===== config.mk =====
export PLATFORM = ihp-sg13g2
export DESIGN_NAME = demux_1x8_sched
export DESIGN_NICKNAME = d
export VERILOG_FILES = /design/src/rtl/demux_1x8_sched.sv
export SDC_FILE = /design/constraint.sdc
export NUM_CORES = 1
export LEC_CHECK = 0
export BUFFER_PORTS_ARGS = -buffer_cell sg13g2_buf_4
export CAP_MARGIN = 20
export CORE_MARGIN = 17
export CORE_UTILIZATION = 25
export DETAILED_ROUTE_END_ITERATION = 7
export GPL_ROUTABILITY_DRIVEN = 0
export SETUP_SLACK_MARGIN = 0.02
export SYNTH_ARGS = -nofsm -noshare
export SYNTH_HDL_FRONTEND = slang
export SYNTH_SLANG_ARGS = --single-unit
export TNS_END_PERCENT = 5

===== constraint.sdc =====
create_clock -name clk -period 2.4 [get_ports clk]
set_input_delay 0.24 -clock clk [delete_from_list [all_inputs] [get_ports clk]]
set_output_delay 0.24 -clock clk [all_outputs]
set_load 0.1 [all_outputs]

===== src/rtl/demux_1x8_sched.sv =====
// Registered 1x8 stream scheduler: directed/round-robin steering, enable mask, stall-timeout drop.
// Optional per-channel delivery counters under `DEMUX_SCHED_STATS_EN.
module demux_1x8_sched #(
  parameter int DW      = 8,
  parameter int TIMEOUT = 16
) (
  input  logic          clk,
  input  logic          rst_n,
  input  logic          in_valid,
  output logic          in_ready,
  input  logic [DW-1:0] in_data,
  input  logic [2:0]    in_dest,
  input  logic          rr_mode,
  input  logic [7:0]    chan_en,
  output logic [7:0]    out_valid,
  input  logic [7:0]    out_ready,
  output logic [DW-1:0] out_data,
  output logic [2:0]    sel,
  output logic          drop_pulse,
  output logic [7:0]    drop_cnt,
  input  logic [2:0]    stat_sel,
  output logic [7:0]    stat_cnt
);

  typedef enum logic {IDLE, HOLD} state_t;

  state_t     state, state_nxt;
  logic [2:0] rr_ptr;
  logic [7:0] stall;
  logic [2:0] target;
  logic [2:0] idx;
  logic       deliver, tout, avail, accept, load, discard;
  logic [8:0] drop_sum;

  // Round-robin target: lowest enabled offset from rr_ptr wins (loop runs high to low).
  always_comb begin
    target = in_dest;
    idx    = '0;
    if (rr_mode) begin
      target = rr_ptr;
      for (int i = 7; i >= 0; i--) begin
        idx = rr_ptr + 3'(i);
        if (chan_en[idx]) target = idx;
      end
    end
  end

  assign deliver  = (state == HOLD) && out_ready[sel];
  // The stall count would reach TIMEOUT-1 at the end of this cycle.
  assign tout     = (state == HOLD) && !deliver && (stall == 8'(TIMEOUT - 2));
  assign avail    = rr_mode ? (|chan_en) : 1'b1;
  assign in_ready = ((state == IDLE) || deliver || tout) && avail;
  assign accept   = in_valid && in_ready;
  assign load     = accept && chan_en[target];
  assign discard  = accept && !chan_en[target];
  assign drop_sum = {1'b0, drop_cnt} + 9'(tout) + 9'(discard);

  assign out_valid = (state == HOLD) ? (8'b1 << sel) : 8'b0;

  always_comb begin
    state_nxt = state;
    if (load)                state_nxt = HOLD;
    else if (deliver || tout) state_nxt = IDLE;
  end

  always_ff @(posedge clk or negedge rst_n) begin
    if (!rst_n) begin
      state      <= IDLE;
      sel        <= '0;
      out_data   <= '0;
      rr_ptr     <= '0;
      stall      <= '0;
      drop_pulse <= 1'b0;
      drop_cnt   <= '0;
    end else begin
      state      <= state_nxt;
      drop_pulse <= tout || discard;
      drop_cnt   <= drop_sum[8] ? 8'hFF : drop_sum[7:0];
      if (load) begin
        sel      <= target;
        out_data <= in_data;
      end
      if (accept && rr_mode) rr_ptr <= target + 3'd1;
      if (load || deliver || tout) stall <= '0;
      else if (state == HOLD)      stall <= stall + 8'd1;
    end
  end

`ifdef DEMUX_SCHED_STATS_EN
  logic [7:0] stats [8];

  always_ff @(posedge clk or negedge rst_n) begin
    if (!rst_n) begin
      for (int i = 0; i < 8; i++) stats[i] <= '0;
    end else if (deliver) begin
      stats[sel] <= stats[sel] + 8'd1;
    end
  end

  assign stat_cnt = stats[stat_sel];
`else
  logic unused_stat_sel;
  assign unused_stat_sel = ^stat_sel;
  assign stat_cnt        = '0;
`endif

endmodule


# Yosys cells after proc, flatten, opt, wreduce, memory -nomap -nowiden
# Index checks and enable logic that the tools add are counted.
[word_totals]
reg_bits = 32
out_inout_bits = 37
word_cells = 86
[op_classes]
magnitude_cmp = 10
reduce_logical = 19
n_eq_ne = 1
shift = 1
n_addsub = 11
bitwise = 1
n_mux = 36
[ops]
columns = ["operator", "count"]
rows = [
  ["$lt A3 B4 Y1 const B", 10],
  ["$mux W8", 4],
  ["$bmux W1 S3", 10],
  ["$mux W3", 9],
  ["$mux W1", 13],
  ["$add A3 B3 Y3 const B", 4],
  ["$add A8 B1 Y9", 1],
  ["$add A9 B1 Y9", 1],
  ["$add A8 B1 Y8 const B", 1],
  ["$eq A8 B4 Y1 const B", 1],
  ["$logic_and A1 B1 Y1", 8],
  ["$reduce_or A8 Y1", 1],
  ["$shl A1 B3 Y8 const A", 1],
  ["$add A3 B1 Y3 const B", 2],
  ["$add A3 B2 Y3 const B", 2],
  ["$logic_or A1 B1 Y1", 6],
  ["$reduce_bool A2 Y1", 2],
  ["$logic_not A1 Y1", 2],
  ["$not A1 Y1", 1],
]

# Depth between registers and ports, before layout
# Gate-level depths: netlist (run 1).
[logic_depth]
word_depth = 18
mapped_depth = 16

# Worst setup path before layout (run 1)
# No wires, ideal clock.
[synth_timing]
path_type = "register to register"
startpoint = "reg sel[0]"
endpoint = "reg drop_cnt[7]"
period_less_slack_ns = 2.842
stages_incl_launch_ff = 13
slack_ns = -0.442
required_time_ns = 2.280
t_arrival_ns = 2.722
path_cell_list = "dfrbpq_1 buf_2 mux4_1 mux2_1 nor2_1 nor2b_1 nor2b_1 nand2_1 nor3_1 a221oi_1 a21oi_2 and4_1 or2_1"
[synth_via]
elab_chain_cells = 12
word_cells_on_any_way = 14
[synth_rtl]
columns = ["item", "line_no", "source"]
rows = [
  ["start, declared", "18", "output logic [2:0] sel,"],
  ["start signal, assigned", "80", "sel <= target;"],
  ["$bmux W1 S3 (*)", "48", "assign deliver = (state == HOLD) && out_ready[sel];"],
  ["$mux W1 (implied by the code) (*)", "48", ""],
  ["$logic_and A1 B1 Y1 (*)", "48", ""],
  ["$logic_not A1 Y1", "50", "assign tout = (state == HOLD) && !deliver && (stall == 8'(TIMEOUT - 2));"],
  ["$logic_and A1 B1 Y1 (2 in series)", "50", ""],
  ["$logic_or A1 B1 Y1 (*)", "52", "assign in_ready = ((state == IDLE) || deliver || tout) && avail;"],
  ["$logic_and A1 B1 Y1 (*)", "52", ""],
  ["named net in_ready", "10", "output logic in_ready,"],
  ["$logic_and A1 B1 Y1 (*)", "53", "assign accept = in_valid && in_ready;"],
  ["$logic_and A1 B1 Y1 (*)", "55", "assign discard = accept && !chan_en[target];"],
  ["$add A9 B1 Y9 (*)", "56", "assign drop_sum = {1'b0, drop_cnt} + 9'(tout) + 9'(discard);"],
  ["$mux W8 (*)", "78", "drop_cnt <= drop_sum[8] ? 8'hFF : drop_sum[7:0];"],
  ["end signal, assigned", "78", ""],
  ["end, declared", "20", "output logic [7:0] drop_cnt,"],
]
# Mark *: on every way through the listed nets, which the timed path passes. The rest lies on a longest branch. The select of a mux whose other input is x is not followed.
# A chain may end at the register's enable or synchronous reset.

# Final worst setup path (run 1)
[layout_timing]
startpoint = "reg rr_ptr[1]"
endpoint = "reg drop_cnt[3]"
[layout_via]
elab_chain_cells = 18
word_cells_on_any_way = 38
[layout_rtl]
columns = ["item", "line_no", "source"]
rows = [
  ["start, declared", "28", "logic [2:0] rr_ptr;"],
  ["start signal, assigned", "83", "if (accept && rr_mode) rr_ptr <= target + 3'd1;"],
  ["$add A3 B3 Y3", "42", "idx = rr_ptr + 3'(i);"],
  ["$bmux W1 S3", "43", "if (chan_en[idx]) target = idx;"],
  ["$mux W1 (implied by the code)", "43", ""],
  ["$mux W3 (7 in series)", "43", ""],
  ["$mux W3 (*)", "43", ""],
  ["$mux W3 (*)", "39", "if (rr_mode) begin"],
  ["$bmux W1 S3 (*)", "55", ""],
  ["$mux W1 (implied by the code) (*)", "55", ""],
  ["$logic_not A1 Y1 (*)", "55", ""],
  ["$logic_and A1 B1 Y1 (*)", "55", ""],
  ["$add A9 B1 Y9 (*)", "56", ""],
  ["$mux W8 (*)", "78", ""],
]
# Mark *: on every way between the ends. The rest lies on a longest branch, timed or not. The select of a mux whose other input is x is not followed.

==> results of run 1 <==
-- final cells by class --
| cell class | count | area [um^2] | area share, % |
|---|---|---|---|
| Inverter | 19 | 105 | 1.65 |
| Tie cell | 8 | 58.1 | 0.908 |
| Clock buffer | 15 | 256 | 4.00 |
| Sequential cell | 32 | 1580 | 24.7 |
| Multi-Input combinational cell | 245 | 3010 | 47.0 |
| Timing Repair Buffer | 120 | 1390 | 21.8 |
-- how the worst max path moves through the flow --
stage,from,to,cells past startpoint
2_1_floorplan,sel[0]$_DFFE_PN0P_,drop_cnt[7]$_DFF_PN0_,12
3_3_place_gp,rr_ptr[0]$_DFFE_PN0P_,drop_cnt[7]$_DFF_PN0_,13
3_5_place_dp,rr_ptr[0]$_DFFE_PN0P_,drop_cnt[2]$_DFF_PN0_,14
4_1_cts,rr_ptr[0]$_DFFE_PN0P_,drop_cnt[4]$_DFF_PN0_,14
5_1_grt,rr_ptr[1]$_DFFE_PN0P_,drop_cnt[3]$_DFF_PN0_,15
6_report,rr_ptr[1]$_DFFE_PN0P_,drop_cnt[3]$_DFF_PN0_,15
-- flip-flops by register name, indices dropped and copies added, names as in the netlist --
register	flops
drop_cnt	8
drop_pulse	1
out_data	8
rr_ptr	3
sel	3
stall	8
state	1
-- per-stage QoR --
step	setup TNS (ns)	hold WS, ns	utilization, %
4_1_cts	0	0.255	31.8
6_report	0	0.263	32.2
5_1_grt	-0.00496	0.257	32.2
3_5_place_dp	-0.618	0.304	30.3
3_3_place_gp	-0.117	0.303	30.3
2_1_floorplan	0	0.282	-
-- cell families after synthesis --
family / after synthesis / share of synthesized area, %
buf+inv: 50 / 10.3
other cells: 1 / 0.143
simple gates: 136 / 23.3
flops: 32 / 30.8
compound gates: 61 / 12.8
xor+xnor: 10 / 2.85
mux: 38 / 19.8
-- repair_timing --
item	CTS	global route
endpoints found under the setup margin	23	25
setup buffers	2	7
gates cloned	0	0
pin swaps	2	3
resized for setup	2	6
-- metal layers --
metal   vias to the layer above  share of wire [%]  track usage (%)
Metal5                        -             0.0087                0
Metal4                        2                2.8                0
Metal3                       78                 50             8.48
Metal2                     1251                 47             11.5
Metal1                     1409                  -                -
-- power breakdown --
part	internal, mW	switching, mW
clock network	0.302	0.153
registers	1.02	0.155
logic	1.14	1.52
-- cell usage in the layout (no fill, tap or decap), types with 10 or more instances in the layout --
| cell type | count |
|---|---|
| buf_4 | 63 |
| buf_1 | 52 |
| nor2_1 | 38 |
| dfrbpq_1 | 27 |
| nand2_1 | 22 |
| mux2_1 | 22 |
| inv_1 | 18 |
| o21ai_1 | 17 |
| a21oi_1 | 17 |
| mux4_1 | 16 |
| nor2b_1 | 12 |
| buf_8 | 12 |
| nand3_1 | 11 |
| and2_1 | 11 |
| a22oi_1 | 11 |
| a221oi_1 | 10 |
-- worst reg2reg max path, stage delays in order, from the launching register on --
cell	delay (ns)
dfrbpq_2	0.23
buf_4	0.14
buf_1	0.12
mux4_1	0.15
nand2_1	0.04
o21ai_1	0.11
nand2b_1	0.11
o21ai_1	0.16
mux2_1	0.20
a21o_2	0.20
nor2_1	0.11
a22oi_1	0.12
a21oi_2	0.15
buf_1	0.12
nand3_1	0.09
a22oi_1	0.09
==> impl_metrics.csv, run 1 <==
group,metric,value,unit
run_status,status,"finished, final reports clean",
power_and_ir_drop,p_per_area,671,nW/um^2
sta,slew_violations,0,
worst_setup_path,cp-start-kind,"flop",
logic_synthesis,syn-cell-area,5090,um^2
worst_setup_path,worstSetupPathType,"reg2reg",
route,ant_nets,0,
clock_tree,clock_latency,0.17,ns
place,place_area,6030,um^2
global_route,grt_pass1_vias,2777,
sta,fin_skew,0.00341,ns
route,route.detailed.drc,0,
clock_tree,cts_root_buf,"buf_8",
logic_synthesis,synth_ff_type,"dfrbpq_1",
logic_synthesis,syn_inst,328,
worst_setup_path,path_buf_inv,3,
sta,max_freq,440,MHz
sta,hold_violations,0,
sta,drv_fanout,0,
worst_setup_path,reg2reg_to,"drop_cnt[3]$_DFF_PN0_",
logic_synthesis,synth_top_area_share,30.8,%
worst_hold_path,hold_path.class,"in2reg",
sta,worst_slack,0.129,ns
logic_synthesis,synth_most_common_cell,"nor2_1",
cells_and_area,drive_gt1_share,21.4,%
place,placed_cells,415,
worst_setup_path,required,2.44,ns
cells_and_area,final_nets,469,
route,dr_wl_metal3,5680,um
logic_synthesis,synth_warnings,1,
place,io_buffers,59,
worst_hold_path,hold_start,"in_data[3]",
worst_hold_path,min_to,"out_data[3]$_DFFE_PN0P_",
route,drt_wl_total,11400,um
route,routed-wl-metal4,324,um
floorplanning,die_h,177,um
clock_tree,clk_pin_slew,0.02,ns
global_route,grt_overflow,0,
sta,fin_crit,2.27,ns
logic_synthesis,ys_seq_area_share,30.8,%
logic_synthesis,ys_ff_latch,32,
power_and_ir_drop,ir_drop,0.0127,V
floorplanning,die_area,31200,um^2
worst_setup_path,endpoint_kind,"flop",
worst_setup_path,path_max_fanout,8,
place,pre_cts_ws,-0.0709,ns
floorplanning,rows,37,
cells_and_area,area_delta_synth_final,25.5,%
worst_setup_path,arrival,2.31,ns
cells_and_area,stdcell_count,439,
worst_hold_path,hold_depth,2,
floorplanning,initial_utilization,25.6,%
global_route,grt_util_all_layers,4.91,%
worst_setup_path,slowest_stage,"dfrbpq_2",
power_and_ir_drop,p_leak,881,nW
sta,worstMarginPinSlew,0.323,ns
floorplanning,taps,0,
route,first_iter_violations,180,
sta,slew_headroom,87.1,%
worst_setup_path,path_cells,"buf_4 -> buf_1 -> mux4_1 -> nand2_1 -> o21ai_1 -> nand2b_1 -> o21ai_1 -> mux2_1 -> a21o_2 -> nor2_1 -> a22oi_1 -> a21oi_2 -> buf_1 -> nand3_1 -> a22oi_1",
worst_setup_path,rr_worst_depth,15,
logic_synthesis,ys_types,34,
worst_setup_path,rr_startpoint,"rr_ptr[1]$_DFFE_PN0P_",
clock_tree,cts.sinks,32,
floorplanning,core_area,19900,um^2
logic_synthesis,synth.avg_cell_area,15.5,um^2
global_route,grt_max_degree,9,
clock_tree,cts_tree,"done",
power_and_ir_drop,p_total,4.29,mW
clock_tree,clockBufferDepth,2,
cells_and_area,final.fill_count,1318,
clock_tree,htreeDepth,3,
logic_synthesis,synth_top_area_cell,"dfrbpq_1",
sta,setup_viol,0,
floorplanning,io_pins,71,
flow_run,cap_violations,0,
route,drt_first_pass_iters,4,
worst_setup_path,crit_family,"compound AO/OA/AOI/OAI gates",
route,wl_per_cell,26.0,um
logic_synthesis,synth.area.top_cells,"dfrbpq_1, mux4_1, mux2_1",
route,viasPerCell,6.24,
floorplanning,die_w,177,um
route,metal2_length,5420,um
worst_setup_path,r2r_setup_slack,0.13,ns
worst_setup_path,cpPeakStageDelay,0.23,ns
logic_synthesis,synth_commonest_cells,"nor2_1, dfrbpq_1, mux2_1, nand2_1, inv_1",
place,dp_hpwl,9300,um
sta,fin_crit_sh,94.6,%
global_route,grt_antenna_before_repair,0,
clock_tree,cts-buffers-inserted,9,
global_route,grt_pass1_wl,18000,um
route,via_count,2740,
cells_and_area,num_antenna_cells,0,
cells_and_area,stdcell_area,6390,um^2
clock_tree,hold_buffers,0,
(Power assumes the default switching activity.)
==> inputs of run 2 (changes only) <==
--- a/config.mk
+++ b/config.mk
@@ -7,10 +7,11 @@
 export LEC_CHECK = 0
 export BUFFER_PORTS_ARGS = -buffer_cell sg13g2_buf_4
 export CAP_MARGIN = 20
-export CORE_MARGIN = 17
+export CORE_MARGIN = 20
 export CORE_UTILIZATION = 25
 export DETAILED_ROUTE_END_ITERATION = 7
 export GPL_ROUTABILITY_DRIVEN = 0
+export GPL_TIMING_DRIVEN = 0
 export SETUP_SLACK_MARGIN = 0.02
 export SYNTH_ARGS = -nofsm -noshare
 export SYNTH_HDL_FRONTEND = slang
==> impl_metrics.csv, run 2 (synthesized netlist as in run 1, its figures left out) <==
group,metric,value,unit
worst_setup_path,path_max_fanout,8,
floorplanning,die_area,33400,um^2
power_and_ir_drop,p_leak,869,nW
route,route.detailed.drc,0,
global_route,grt_pass1_wl,19000,um
clock_tree,clockBufferDepth,2,
sta,fin_skew,0.00338,ns
route,viasPerCell,6.23,
sta,worstMarginPinSlew,0.321,ns
clock_tree,cts_tree,"done",
cells_and_area,layout_common_cells,"buf_4, buf_1, nor2_1, dfrbpq_1, mux2_1",
route,ant_nets,0,
sta,fin_crit_sh,98.9,%
sta,rsz0062_at_grt,"yes",
power_and_ir_drop,ir_drop,0.00851,V
global_route,grt_overflow,0,
sta,fin_crit,2.37,ns
route,via_count,2817,
flow_run,cap_violations,0,
floorplanning,rows,37,
worst_setup_path,crit_start,"rr_ptr[2]$_DFFE_PN0P_",
clock_tree,clk_pin_slew,0.03,ns
global_route,grt_pass1_vias,2853,
worst_setup_path,endpoint_kind,"flop",
clock_tree,hold_buffers,0,
worst_setup_path,arrival,2.43,ns
place,place_area,6130,um^2
worst_setup_path,cp-start-kind,"flop",
cells_and_area,final_nets,482,
sta,max_freq,421,MHz
place,io_buffers,55,
floorplanning,io_pins,71,
clock_tree,cts_root_buf,"buf_8",
worst_setup_path,required,2.45,ns
route,drt_wl_total,12500,um
power_and_ir_drop,p_per_area,679,nW/um^2
floorplanning,taps,0,
worst_setup_path,r2r_setup_slack,0.03,ns
floorplanning,die_h,183,um
sta,hold_violations,0,
run_status,status,"finished, final reports clean",
clock_tree,cts-buffers-inserted,9,
worst_setup_path,reg2reg_to,"drop_cnt[2]$_DFF_PN0_",
sta,slew_violations,0,
clock_tree,clock_latency,0.17,ns
worst_hold_path,hold_path.class,"in2reg",
worst_setup_path,rr_worst_depth,18,
worst_setup_path,worstSetupPathType,"reg2reg",
worst_hold_path,hold_depth,2,
floorplanning,initial_utilization,25.5,%
clock_tree,htreeDepth,3,
route,wl_per_cell,27.6,um
cells_and_area,stdcell_count,452,
cells_and_area,stdcell_area,6890,um^2
sta,setup_viol,0,
place,dp_hpwl,9790,um
clock_tree,cts.sinks,32,
place,placed_cells,415,
global_route,grt_antenna_before_repair,0,
floorplanning,core_area,19900,um^2
worst_setup_path,rr_startpoint,"rr_ptr[2]$_DFFE_PN0P_",
cells_and_area,area_delta_synth_final,35.2,%
cells_and_area,final.fill_count,1291,
sta,holdWs,0.269,ns
sta,slew_headroom,87.2,%
global_route,grt_max_degree,9,
cells_and_area,drive_gt1_share,25.4,%
worst_setup_path,crit_path_end,"drop_cnt[2]$_DFF_PN0_",
floorplanning,die_w,183,um
sta,drv_fanout,0,
cells_and_area,final_common_cell,"buf_4",
cells_and_area,num_antenna_cells,0,
route,first_iter_violations,147,
route,drt_first_pass_iters,4,
global_route,grt_util_all_layers,4.93,%
cells_and_area,reg.largest.list,"drop_cnt (8), out_data (8), stall (8)",
[run 2: cell count changes in the layout (fill, tap and decap cells not counted), moves of 2 or more]
cell	before	now
buf_1	52	50
buf_16	0	7
buf_2	8	10
buf_8	12	19
nor2_1	38	36
nor2_2	1	3
[run 2: worst max-delay path: stages, from the launching register on]
cell and delay, ns:
dfrbpq_2 0.18, buf_8 0.08, buf_8 0.08, buf_16 0.08, buf_8 0.07, buf_8 0.08
a221oi_1 0.10, nor2b_2 0.15, a221oi_1 0.06, or3_1 0.17, a221oi_1 0.15, buf_4 0.17
mux4_1 0.27, a221oi_1 0.23, a21oi_2 0.09, buf_8 0.10, buf_1 0.07, a21oi_1 0.08
nor2b_1 0.04
[run 2: stage by stage]
stage               TNS [ns]  utilization [%]  total power [mW]  worst slack [ns]
finish                     0             34.5              4.67            0.0252
global route           -1.23             34.5              4.89            -0.113
CTS                        0             33.2              4.47            0.0129
detailed placement    -15.64             30.7              3.81            -0.704
global placement           0             29.8              3.72           0.00485
floorplan                  0                -              3.20             0.108
[run 2: power breakdown]
part           internal (mW)  total [mW]  switching, mW
Combinational           1.43        3.08           1.65
Clock                  0.303       0.456          0.153
Sequential              1.02        1.14          0.121
Total                   2.75        4.67           1.92
[run 2: worst min path at each step]
stage                                    start                 endpoint
final                               in_data[6]  out_data[6]$_DFFE_PN0P_
after global routing                in_data[2]  out_data[2]$_DFFE_PN0P_
after CTS                           in_data[6]  out_data[6]$_DFFE_PN0P_
after detailed placement  stall[3]$_DFFE_PN0P_     stall[3]$_DFFE_PN0P_
after global placement    stall[3]$_DFFE_PN0P_     stall[3]$_DFFE_PN0P_
after floorplan           stall[3]$_DFFE_PN0P_     stall[3]$_DFFE_PN0P_
[run 2: layout make-up]
type	instances	area [um^2]	share of cell area, %
buffer	31	490	7.11
clock buffer	15	256	3.72
inverter	19	107	1.55
multi-input combinational	245	3020	43.9
sequential	32	1580	22.9
tie	8	58.1	0.843
timing repair buffer	102	1370	19.9
[run 2: repair_timing]
item / in CTS / in global routing
setup buffers: 9 / 13
setup endpoints to repair: 30 / 26
gates resized for setup: 31 / 20
hold endpoints to repair: 0 / 0
pin swaps: 7 / 14
[run 2: routing by layer]
metal	track usage (%)	routed length [um]
Metal3	9.21	6440
Metal2	10.6	5730
Metal5	0	0
Metal4	0	312
==> inputs of run 3 (changes only) <==
==> constraint.sdc (replaced) <==
create_clock -name clk -period 2.4 [get_ports clk]
set_input_delay 0.24 -clock clk [delete_from_list [all_inputs] [get_ports clk]]
set_output_delay 0.24 -clock clk [all_outputs]
set_load 0.02 [all_outputs]
==> impl_metrics.csv, run 3 (synthesized netlist as in run 1, its figures left out) <==
group,metric,value,unit
run_status,status,"finished, final reports clean",
power_and_ir_drop,p_int,2.78,mW
worst_setup_path,cpPeakStageDelay,0.26,ns
worst_setup_path,rr_startpoint,"rr_ptr[2]$_DFFE_PN0P_",
cells_and_area,area_delta_synth_final,36.6,%
floorplanning,die_h,183,um
power_and_ir_drop,swShare,33.4,%
power_and_ir_drop,p_seq_share,27.3,%
route,drt_wl_total,12600,um
sta,slew_violations,0,
worst_setup_path,endpoint_kind,"flop",
worst_setup_path,path_cells,"buf_8 -> buf_16 -> buf_16 -> buf_8 -> buf_8 -> a221oi_1 -> nor2b_2 -> a221oi_1 -> or3_1 -> a221oi_1 -> buf_4 -> mux4_1 -> buf_1 -> a221oi_1 -> buf_2 -> nand3b_1 -> xor2_1 -> nor2_1",
sta,max_freq,421,MHz
sta,fin_skew,0.00137,ns
clock_tree,clock_latency,0.17,ns
route,dr_wl_metal3,6580,um
power_and_ir_drop,p_leak,866,nW
power_and_ir_drop,ir_drop,0.00551,V
sta,slew_headroom,87.1,%
worst_hold_path,hold_depth,2,
floorplanning,core_area,19900,um^2
worst_hold_path,min_to,"out_data[1]$_DFFE_PN0P_",
floorplanning,die_area,33400,um^2
sta,drv_fanout,0,
global_route,grt_pass1_vias,2923,
route,viasPerCell,6.36,
cells_and_area,final_common_cell,"buf_4",
sta,hold_violations,0,
cells_and_area,num_antenna_cells,0,
global_route,grt_max_degree,9,
power_and_ir_drop,p_per_area,599,nW/um^2
worst_setup_path,path_max_fanout,8,
route,route.detailed.drc,0,
route,wl_per_cell,28.0,um
cells_and_area,final_util,34.9,%
worst_setup_path,rr_worst_depth,18,
sta,fin_crit,2.38,ns
worst_setup_path,reg2reg_to,"stall[5]$_DFFE_PN0P_",
worst_setup_path,worstSetupPathType,"reg2reg",
worst_hold_path,hold_start,"in_data[1]",
cells_and_area,regArea,1570,um^2
cells_and_area,layout_common_cells,"buf_4, buf_1, nor2_1, dfrbpq_1, mux2_1",
power_and_ir_drop,p_total,4.17,mW
floorplanning,taps,0,
global_route,grt_antenna_before_repair,0,
worst_setup_path,crit_family,"buffers and inverters",
floorplanning,io_pins,71,
clock_tree,cts_tree,"done",
place,dp_hpwl,9740,um
power_and_ir_drop,power_frac_clock,10.1,%
worst_setup_path,required,2.45,ns
global_route,grt_overflow,0,
floorplanning,initial_utilization,25.5,%
sta,fin_crit_sh,99.1,%
worst_hold_path,hold_path.class,"in2reg",
floorplanning,rows,37,
clock_tree,htreeDepth,3,
worst_setup_path,cp-start-kind,"flop",
route,metal2_length,5490,um
cells_and_area,reg.largest.list,"drop_cnt (8), out_data (8), stall (8)",
worst_setup_path,slowest_stage,"mux4_1",
floorplanning,die_w,183,um
worst_setup_path,r2r_setup_slack,0.02,ns
cells_and_area,multi_input_area,3030,um^2
power_and_ir_drop,p_switching,1.39,mW
clock_tree,clk_pin_slew,0.02,ns
route,routed-wl-metal4,559,um
cells_and_area,drive_gt1_share,24.3,%
power_and_ir_drop,p_comb_share,62.6,%
route,first_iter_violations,186,
clock_tree,hold_buffers,0,
place,io_buffers,55,
worst_setup_path,path_buf_inv,8,
cells_and_area,final.fill_count,1278,
global_route,grt_util_all_layers,5.00,%
route,drt_first_pass_iters,4,
flow_run,cap_violations,0,
clock_tree,cts.sinks,32,
worst_setup_path,arrival,2.43,ns
worst_setup_path,crit_top_cell,"a221oi_1",
sta,setup_viol,0,
sta,rsz0062_at_grt,"yes",
clock_tree,cts-buffers-inserted,9,
cells_and_area,final_nets,488,
global_route,grt_pass1_wl,19200,um
sta,worstMarginPinSlew,0.323,ns
route,ant_nets,0,
clock_tree,clockBufferDepth,2,
route,via_count,2874,
clock_tree,cts_root_buf,"buf_8",
## run 3: stage by stage
step,instances,setup TNS [ns],area (um^2),setup WS (ns),hold WS [ns]
3_5_place_dp,415,-15.89,6120,-0.723,0.304
2_1_floorplan,335,0,5140,0.349,0.282
3_3_place_gp,390,0,5940,0.00387,0.303
4_1_cts,437,0,6600,0.0204,0.259
5_1_grt,452,-1.67,6950,-0.102,0.259
6_report,452,0,6950,0.0225,0.265
## run 3: worst register-to-register path, stage delays in order (launching register included)
cell	delay, ns
dfrbpq_2	0.19
buf_8	0.09
buf_16	0.08
buf_16	0.08
buf_8	0.07
buf_8	0.08
a221oi_1	0.08
nor2b_2	0.14
a221oi_1	0.06
or3_1	0.19
a221oi_1	0.18
buf_4	0.18
mux4_1	0.26
buf_1	0.08
a221oi_1	0.13
buf_2	0.13
nand3b_1	0.09
xor2_1	0.10
nor2_1	0.04
## run 3: worst max path at each step
stage	from	slack, ns	end	depth (start not counted)
finish	rr_ptr[2]$_DFFE_PN0P_	0.02	stall[5]$_DFFE_PN0P_	18
global route	rr_ptr[2]$_DFFE_PN0P_	-0.10	drop_cnt[7]$_DFF_PN0_	17
CTS	rr_ptr[1]$_DFFE_PN0P_	0.02	drop_cnt[7]$_DFF_PN0_	19
detailed placement	rr_ptr[1]$_DFFE_PN0P_	-0.72	out_data[6]$_DFFE_PN0P_	20
global placement	chan_en[6]	0.004	stall[5]$_DFFE_PN0P_	14
floorplan	rr_ptr[1]$_DFFE_PN0P_	0.35	sel[2]$_DFFE_PN0P_	14
## run 3: timing repair
item | 4_1_cts | 5_1_grt
setup buffers | 13 | 15
endpoints found under the setup margin | 30 | 26
resized for setup | 32 | 20
pin swaps | 7 | 17
## run 3: routing by layer
layer | share of wire, % | global-route usage (%) | vias to the layer above
Metal1 | - | - | 1442
Metal2 | 43 | 11.1 | 1309
Metal3 | 52 | 9.02 | 121
Metal4 | 4.4 | 0.0405 | 2
Metal5 | 0.024 | 0 | -
## run 3: power by group through the flow
stage	combinational, mW	clock [mW]	sequential [mW]
global route	2.79	0.451	1.16
finish	2.61	0.421	1.14
global placement	2.04	0	1.13
CTS	2.34	0.428	1.13
floorplan	1.46	0	1.19
detailed placement	2.12	0	1.14
## run 3: final cells by class
class	instances	area share, %
Clock buffer	9	3.05
Tie cell	8	0.835
Sequential cell	32	22.6
Timing Repair Buffer	108	20.6
Multi-Input combinational cell	245	43.5
Inverter	19	1.54
Buffer	31	7.80
